### src/rtl/reg_bank_scan.sv
// Parametrised register file with N combinational read ports, one write port and a
// valid/ready dump engine. Define REG_BANK_BYPASS_EN for same-cycle write-to-read forwarding.

// One read lane: zero-register masking plus optional forwarding of the in-flight write.
module reg_bank_scan_port #(
   parameter int DATA_W   = 32,
   parameter int ADDR_W   = 5,
   parameter int ZERO_REG = 1
) (
   input  logic [ADDR_W-1:0] addr,
   input  logic [DATA_W-1:0] stored,
   input  logic              wr_ok,
   input  logic [ADDR_W-1:0] wr_addr,
   input  logic [DATA_W-1:0] wr_data,
   output logic [DATA_W-1:0] data
);
`ifndef REG_BANK_BYPASS_EN
   logic unused_fwd;
   assign unused_fwd = &{1'b0, wr_ok, wr_addr, wr_data};
`endif

   always_comb begin
      data = stored;
      if (ZERO_REG != 0 && addr == '0) data = '0;
`ifdef REG_BANK_BYPASS_EN
      // wr_ok already excludes dropped writes to the zero register
      if (wr_ok && wr_addr == addr) data = wr_data;
`endif
   end
endmodule

module reg_bank_scan #(
   parameter int DATA_W   = 32,
   parameter int ADDR_W   = 5,
   parameter int N_RD     = 2,
   parameter int ZERO_REG = 1
) (
   input  logic                   clk,
   input  logic                   reset,
   input  logic [N_RD*ADDR_W-1:0] rd_addr,
   output logic [N_RD*DATA_W-1:0] rd_data,
   input  logic                   we,
   input  logic [ADDR_W-1:0]      wr_addr,
   input  logic [DATA_W-1:0]      wr_data,
   input  logic                   dump_start,
   output logic                   dump_busy,
   output logic                   dump_valid,
   input  logic                   dump_ready,
   output logic [ADDR_W-1:0]      dump_idx,
   output logic [DATA_W-1:0]      dump_data,
   output logic                   dump_done
);
   localparam int DEPTH = 1 << ADDR_W;
   localparam logic [ADDR_W-1:0] LAST = ADDR_W'(DEPTH - 1);

   typedef enum logic [1:0] {IDLE, SCAN, DONE} state_t;

   logic [DATA_W-1:0] regs [DEPTH];
   logic              wr_ok;
   state_t            state, state_nx;
   logic [ADDR_W-1:0] idx, idx_nx;

   assign wr_ok = we && !(ZERO_REG != 0 && wr_addr == '0);

   always_ff @(posedge clk) begin
      if (!reset) begin
         for (int i = 0; i < DEPTH; i++) regs[i] <= '0;
      end else if (wr_ok) begin
         regs[wr_addr] <= wr_data;
      end
   end

   for (genvar k = 0; k < N_RD; k++) begin : g_rd
      logic [ADDR_W-1:0] ra;
      assign ra = rd_addr[k*ADDR_W +: ADDR_W];
      reg_bank_scan_port #(.DATA_W(DATA_W), .ADDR_W(ADDR_W), .ZERO_REG(ZERO_REG)) u_port (
         .addr    (ra),
         .stored  (regs[ra]),
         .wr_ok   (wr_ok),
         .wr_addr (wr_addr),
         .wr_data (wr_data),
         .data    (rd_data[k*DATA_W +: DATA_W])
      );
   end

   // Dump lane reads live contents, so a stalled beat tracks writes to its register
   reg_bank_scan_port #(.DATA_W(DATA_W), .ADDR_W(ADDR_W), .ZERO_REG(ZERO_REG)) u_dump (
      .addr    (idx),
      .stored  (regs[idx]),
      .wr_ok   (wr_ok),
      .wr_addr (wr_addr),
      .wr_data (wr_data),
      .data    (dump_data)
   );

   always_ff @(posedge clk) begin
      if (!reset) begin
         state <= IDLE;
         idx   <= '0;
      end else begin
         state <= state_nx;
         idx   <= idx_nx;
      end
   end

   always_comb begin
      state_nx   = state;
      idx_nx     = idx;
      dump_valid = 1'b0;
      dump_busy  = 1'b0;
      dump_done  = 1'b0;
      case (state)
         IDLE: begin
            idx_nx = '0;
            if (dump_start) state_nx = SCAN;
         end
         SCAN: begin
            dump_valid = 1'b1;
            dump_busy  = 1'b1;
            if (dump_ready) begin
               if (idx == LAST) state_nx = DONE;
               else             idx_nx   = idx + 1'b1;
            end
         end
         DONE: begin
            dump_done = 1'b1;
            dump_busy = 1'b1;
            state_nx  = IDLE;
            idx_nx    = '0;
         end
         default: begin
            state_nx = IDLE;
            idx_nx   = '0;
         end
      endcase
   end

   assign dump_idx = idx;
endmodule

### config.mk
export PLATFORM = ihp-sg13g2
export DESIGN_NAME = reg_bank_scan
export DESIGN_NICKNAME = d
export VERILOG_FILES = /design/src/rtl/reg_bank_scan.sv
export SDC_FILE = /design/constraint.sdc
export NUM_CORES = 2
export LEC_CHECK = 0
export BUFFER_PORTS_ARGS = -buffer_cell sg13g2_buf_2
export CAP_MARGIN = 25
export CORE_ASPECT_RATIO = 1.4
export CORE_MARGIN = 24
export CORE_UTILIZATION = 30
export CTS_CLUSTER_DIAMETER = 30
export DETAILED_ROUTE_END_ITERATION = 16
export PLACE_DENSITY = 0.54
export SLEW_MARGIN = 15
export SYNTH_ARGS = -nofsm -noshare
export SYNTH_HDL_FRONTEND = slang
export SYNTH_SLANG_ARGS = --single-unit
### constraint.sdc
create_clock -name clk -period 3.6 [get_ports clk]
set_clock_uncertainty 0.1 [all_clocks]
set_input_delay 0.36 -clock clk [delete_from_list [all_inputs] [get_ports clk]]
set_output_delay 0.36 -clock clk [all_outputs]
set_load 0.01 [all_outputs]
---- Word-level counts from Yosys, hierarchy flattened ----
Memories as Yosys holds them, arrays and structs flattened. A register that Yosys moved wholly into a read port is not among the register bits.
Cells that the tools add are included.
operators by class
  reduce and logical (&&, ||, !) cells .... 12
  equal/unequal tests ..................... 6
  $add $sub $neg .......................... 1
  mux-type cells .......................... 19
  bitwise gates (word level) .............. 1
operators by type and width
  cell                   number
  $mux W32               4
  $reduce_or A32 Y1      1
  $logic_not A5 Y1       4
  $mux W5                3
  $mux W1                8
  $mux W2                3
  $ne A2 B2 Y1 const B   3
  $add A5 B1 Y5 const B  1
  $eq A5 B5 Y1 const B   1
  $pmux W2 S2            1
  $reduce_and A2 Y1      2
  $reduce_and A3 Y1      1
  $eq A2 B1 Y1 const B   1
  $eq A2 B2 Y1 const B   1
  $logic_not A2 Y1       1
  $reduce_or A2 Y1       1
  $logic_and A1 B1 Y1    1
  $logic_not A1 Y1       1
  $not A1 Y1             1
storage, ports and cells
  memory bits (writable) .................. 1,024
  output and inout bits ................... 104
  flip-flop bits (word level) ............. 7
  memories kept ........................... 1
memory list
  name  words  width  rd ports  clocked after memory_dff  write ports  RTL line  source
  regs  32     32     3         1                         32           58        logic [DATA_W-1:0] regs [DEPTH];

---- Depth between registers and ports, before layout ----
  word-level depth ........................ 8
  mapped depth ............................ 9
  depth with buffers taken out ............ 5

---- Hierarchy ----
From an unflattened synthesis, not the netlist that was laid out.
unflattened totals
  cell total of the unflattened synthesis .. 6,876
  area total of the unflattened synthesis .. 124,546.3 µm²
modules (own cells, without submodules)
  module              cells an instance  seq. area each (µm²)  instances  area each (µm²)
  reg_bank_scan       6,660              49,184.8              1          122,793.6
  reg_bank_scan_port  72                 0.0                   3          584.2

---- Worst setup path before layout ----
Ideal clock, no wire load.
  path type ............................... input to output
  start ................................... input rd_addr[6]
  end ..................................... output rd_data[59]
  arrival ................................. 1.191 ns
  setup slack ............................. 1.949 ns
  stages on the path ...................... 7
  buffers on the path ..................... 4
  cells stage by stage .................... buf_8 buf_16 buf_8 buf_4 mux4_1 a221oi_1 a21oi_1
between the ends
  word-level cells in the longest chain between the ends .. 2
  elaborated cells between the ends (all ways) .. 3
RTL lines
  element                                              RTL line  source
  from (decl)                                          40        input logic [N_RD*ADDR_W-1:0] rd_addr,
  $mem_v2 Z32 W32 or $logic_not A5 Y1 (tied branches)  -
  $mux W32 (*)                                         24        if (ZERO_REG != 0 && addr == '0) data = '0;
  to (decl)                                            41        output logic [N_RD*DATA_W-1:0] rd_data,
Mark *: on every way between the ends. The rest lies on a longest branch, timed or not.

---- Worst setup path after layout ----
  start ................................... input rd_addr[2]
  end ..................................... output rd_data[23]
Same word-level chain as after synthesis.

==> metrics.md <==
| Metric | Value |
|---|---|
| CP Data Arrival Time | `2.91 ns` |
| GRT Total Usage | `0.108` |
| Port bufs | `approximately 160` |
| Seq/Total Area, Yosys | `0.392` |
| Worst-path fanout max | `8` |
| Drt pass-1 iters | `5` |
| CP Depth | `11` |
| Initial Util | `0.302` |
| Most common cell after layout, fill and taps aside | `nand2_1` |
| Share of cells above drive strength 1 | `0.103` |
| Max-cap violations | `0` |
| VDD IR-drop max | `15800 µV` |
| H-tree depth | `6` |
| Clk Latency, worst-skew pair | `~0.46 ns` |
| Failing checks | `max-fanout violations` |
| Buf/Inv on CP | `7` |
| ANT nets after route | `0` |
| Fin util | `0.364` |
| Cell family with most CP delay | `buffers and inverters` |
| Crit-path slowest cell | `a221oi_1` |
| Synth unique cells | `36` |
| Std cell rows | `about 200` |
| Initial antenna violation count | `25` |
| Root Driver | `buf_16` |
| Layout area overhead | `20.3%` |
| Static leakage | `approximately 17000 nW` |
| Avg Inst Size Synth | `between 15 and 20 µm²` |
| Pwr Density | `about 270 nW/µm²` |
| Max-fanout violation count | `3` |
| Vias per cell | `approximately 7.0` |
| Vias in the first global route | `around 60k` |
| Final setup viols | `0` |
| Min-delay worst type | `input port to register` |
| Most frequent cells in the layout | `nand2_1 (1982), o21ai_1 (1121), dfrbpq_1 (1004), tiehi (1004), buf_1 (997)` |
| WL per Instance | `roughly 46 µm` |
| Crit start category | `input port` |
| Clock Tree Buf Depth | `4` |
| Num tapcells | `0` |
| Largest net degree at the start of global routing | `17` |
| CTS sink cnt | `between 1k and 1.5k` |
| I/O pins | `156` |
| Setup CP Type | `input port to output pin` |
| Final worst path period need | `3.37 ns` |
| Core footprint | `around 420000 µm²` |
| Slew Viols, Final | `0` |
| DR vias | `approximately 63k` |
| Synth Cell Area | `around 130000 µm²` |
| Number of DRC markers in iteration 0 | `5977` |
| Die ar. | `~480000 µm²` |
| Status | `finished, violations left` |
| CP endpoint | `rd_data[23]` |
| Ranking of synthesized cells by area | `dfrbpq_1 (39%), mux4_1 (18%), nand2_1 (11%), o21ai_1 (8.1%), buf_8 (6.0%)` |
| WP data required | `around 3.1 ns` |
| Top-area cell type share of the netlist area | `0.392` |
| WL Metal3 | `roughly 170000 µm` |
| Cell mode on critical path | `buf_1` |
| Overflow after GRT | `0` |
| Count of yosys warnings during synthesis | `1` |
| Critical path startpoint | `rd_addr[2]` |
| Worst R2R End | `dump_idx[1]` |
| Worst slew margin | `0.650` |
| Die Ht | `814 µm` |
| Total CTS buffers | `between 300 and 400` |
| CTS tree | `built` |
| Max stage delay on crit path | `0.55 ns` |
| Reg2reg path depth | `5` |
| Reg clk slew, reported paths | `approximately 0.020 ns` |
| DRC viols | `0` |
| Setup TNS | `0 ns` |
| Metal2 Wirelength | `a little over 200000 µm` |
| Metal4 WL post-DR | `around 40000 µm` |
| Reg-to-reg critical path startpoint | `dump_idx[1]` |
| Measured slew at the worst slew-check pin | `between 0.8 and 0.9 ns` |
| Worst path cell trace | `buf_2 -> buf_2 -> buf_1 -> buf_1 -> buf_1 -> mux4_1 -> mux2_1 -> nand2_1 -> a221oi_1 -> buf_1 -> buf_2` |
| Cells after Synth | `just under 7k` |
| Die extent in x | `595 µm` |
| First-pass GRT wire length | `between 500000 and 600000 µm` |
| FMAX | `roughly 300 MHz` |
| Setup slack, reg-to-reg | `~2.5 ns` |
| Final period util | `0.936` |
| Area leader, netlist | `dfrbpq_1` |
| Synthesized flop and latch total | `1004` |
| Post-DP HPWL | `~330000 µm` |
| Placer congestion estimate | `between 0.5 and 0.6` |
| Prevailing post-synth register cell | `dfrbpq_1` |
| Unrepaired setup endpoints after global routing | `false` |
| Drt total wl | `416000 µm` |
| Endpoints failing hold | `0` |
| Crit. End Element | `output pin` |
| Layout Nets | `8813` |
[metrics by stage]
stage | hold WS, ns | setup WS, ns | cells | power [mW] | instance area, µm²
floorplan | 0.156 | 1.95 | 7849 | 16.9 | 133000
global placement | 0.204 | 0.241 | 8355 | 17.4 | 130000
detailed placement | 0.210 | 0.216 | 8355 | 17.4 | 130000
CTS | 0.00605 | 0.173 | 8987 | 40.4 | 151000
global route | 0.00675 | 0.00444 | 8988 | 41.1 | 151000
finish | 0.145 | 0.230 | 9003 | 40.5 | 151000
[routing by layer]
layer / track usage / up-vias / share of wire
Metal5: 0.000341 / - / 0.0049
Metal4: 0.0156 / 142 / 0.096
Metal3: 0.157 / 3528 / 0.40
Metal2: 0.270 / 30400 / 0.50
Metal1: - / 29100 / -
[how the worst min path moves through the flow]
stage	end	cells after the start	startpoint
after global placement	regs[21][14]	2	regs[21][14]
after detailed placement	regs[16][2]	2	regs[16][2]
after global routing	regs[28][8]	4	wr_data[8]
after floorplan	state[0]	1	state[1]
final	regs[20][6]	4	wr_data[6]
after CTS	regs[20][6]	4	wr_data[6]
[report_power, final]
group	switching, mW	internal, mW
Sequential	0.0638	15.2
Combinational	1.18	0.878
Clock	6.02	17.1
[cells in the mapped netlist (all sizes together), types with 5 or more instances]
cell       n
a21o      15
a21oi     63
a221oi   140
a22oi    118
and2      50
buf      811
dfrbpq  1004
inv       50
mux2     311
mux4     605
nand2   2020
nand2b    63
nand3    160
nand4     50
nor2     146
nor2b     41
nor3      52
o21ai   1121
or2        7
or3        5
[worst register-to-register path, delay by kind of cell (launching register included)]
kind                      cells  stage delay (ns)
and+or+nand+nor               3             0.31
DFF                           1             0.24
xor gates and xnor gates      1             0.10
AOI/OAI and AO/OA             1             0.20
[state kept, by name (all words and copies together) (netlist names), named ones only]
| name | cells |
|---|---|
| regs | 992 |
| state | 2 |
| dump_idx | 5 |
[timing repair]
action                                  4_1_cts  5_1_grt
hold endpoints to repair                    106        0
endpoints found under the setup margin        0        1
setup buffers                                 0        0
hold buffers                                 29        0
gates resized for setup                       0        1
[final cells by class]
type | instances | area, µm²
timing repair buffer | 1346 | 11000
inverter | 50 | 278
fill | 26000 | 264000
antenna | 16 | 87.1
multi-input combinational | 4980 | 63100
tie | 1004 | 7290
clock buffer | 434 | 19000
sequential | 1004 | 49200
clock inverter | 169 | 1160
[logic make-up after synthesis]
kind of cell	share of synthesized area
AND/OR/NAND/NOR	0.160
flip-flops	0.392
AO/OA/AOI/OAI	0.113
multiplexers	0.229
buffers and inverters	0.106
XOR/XNOR	0.000347
other	0.0000578
Power figures use the tool's default switching activity.
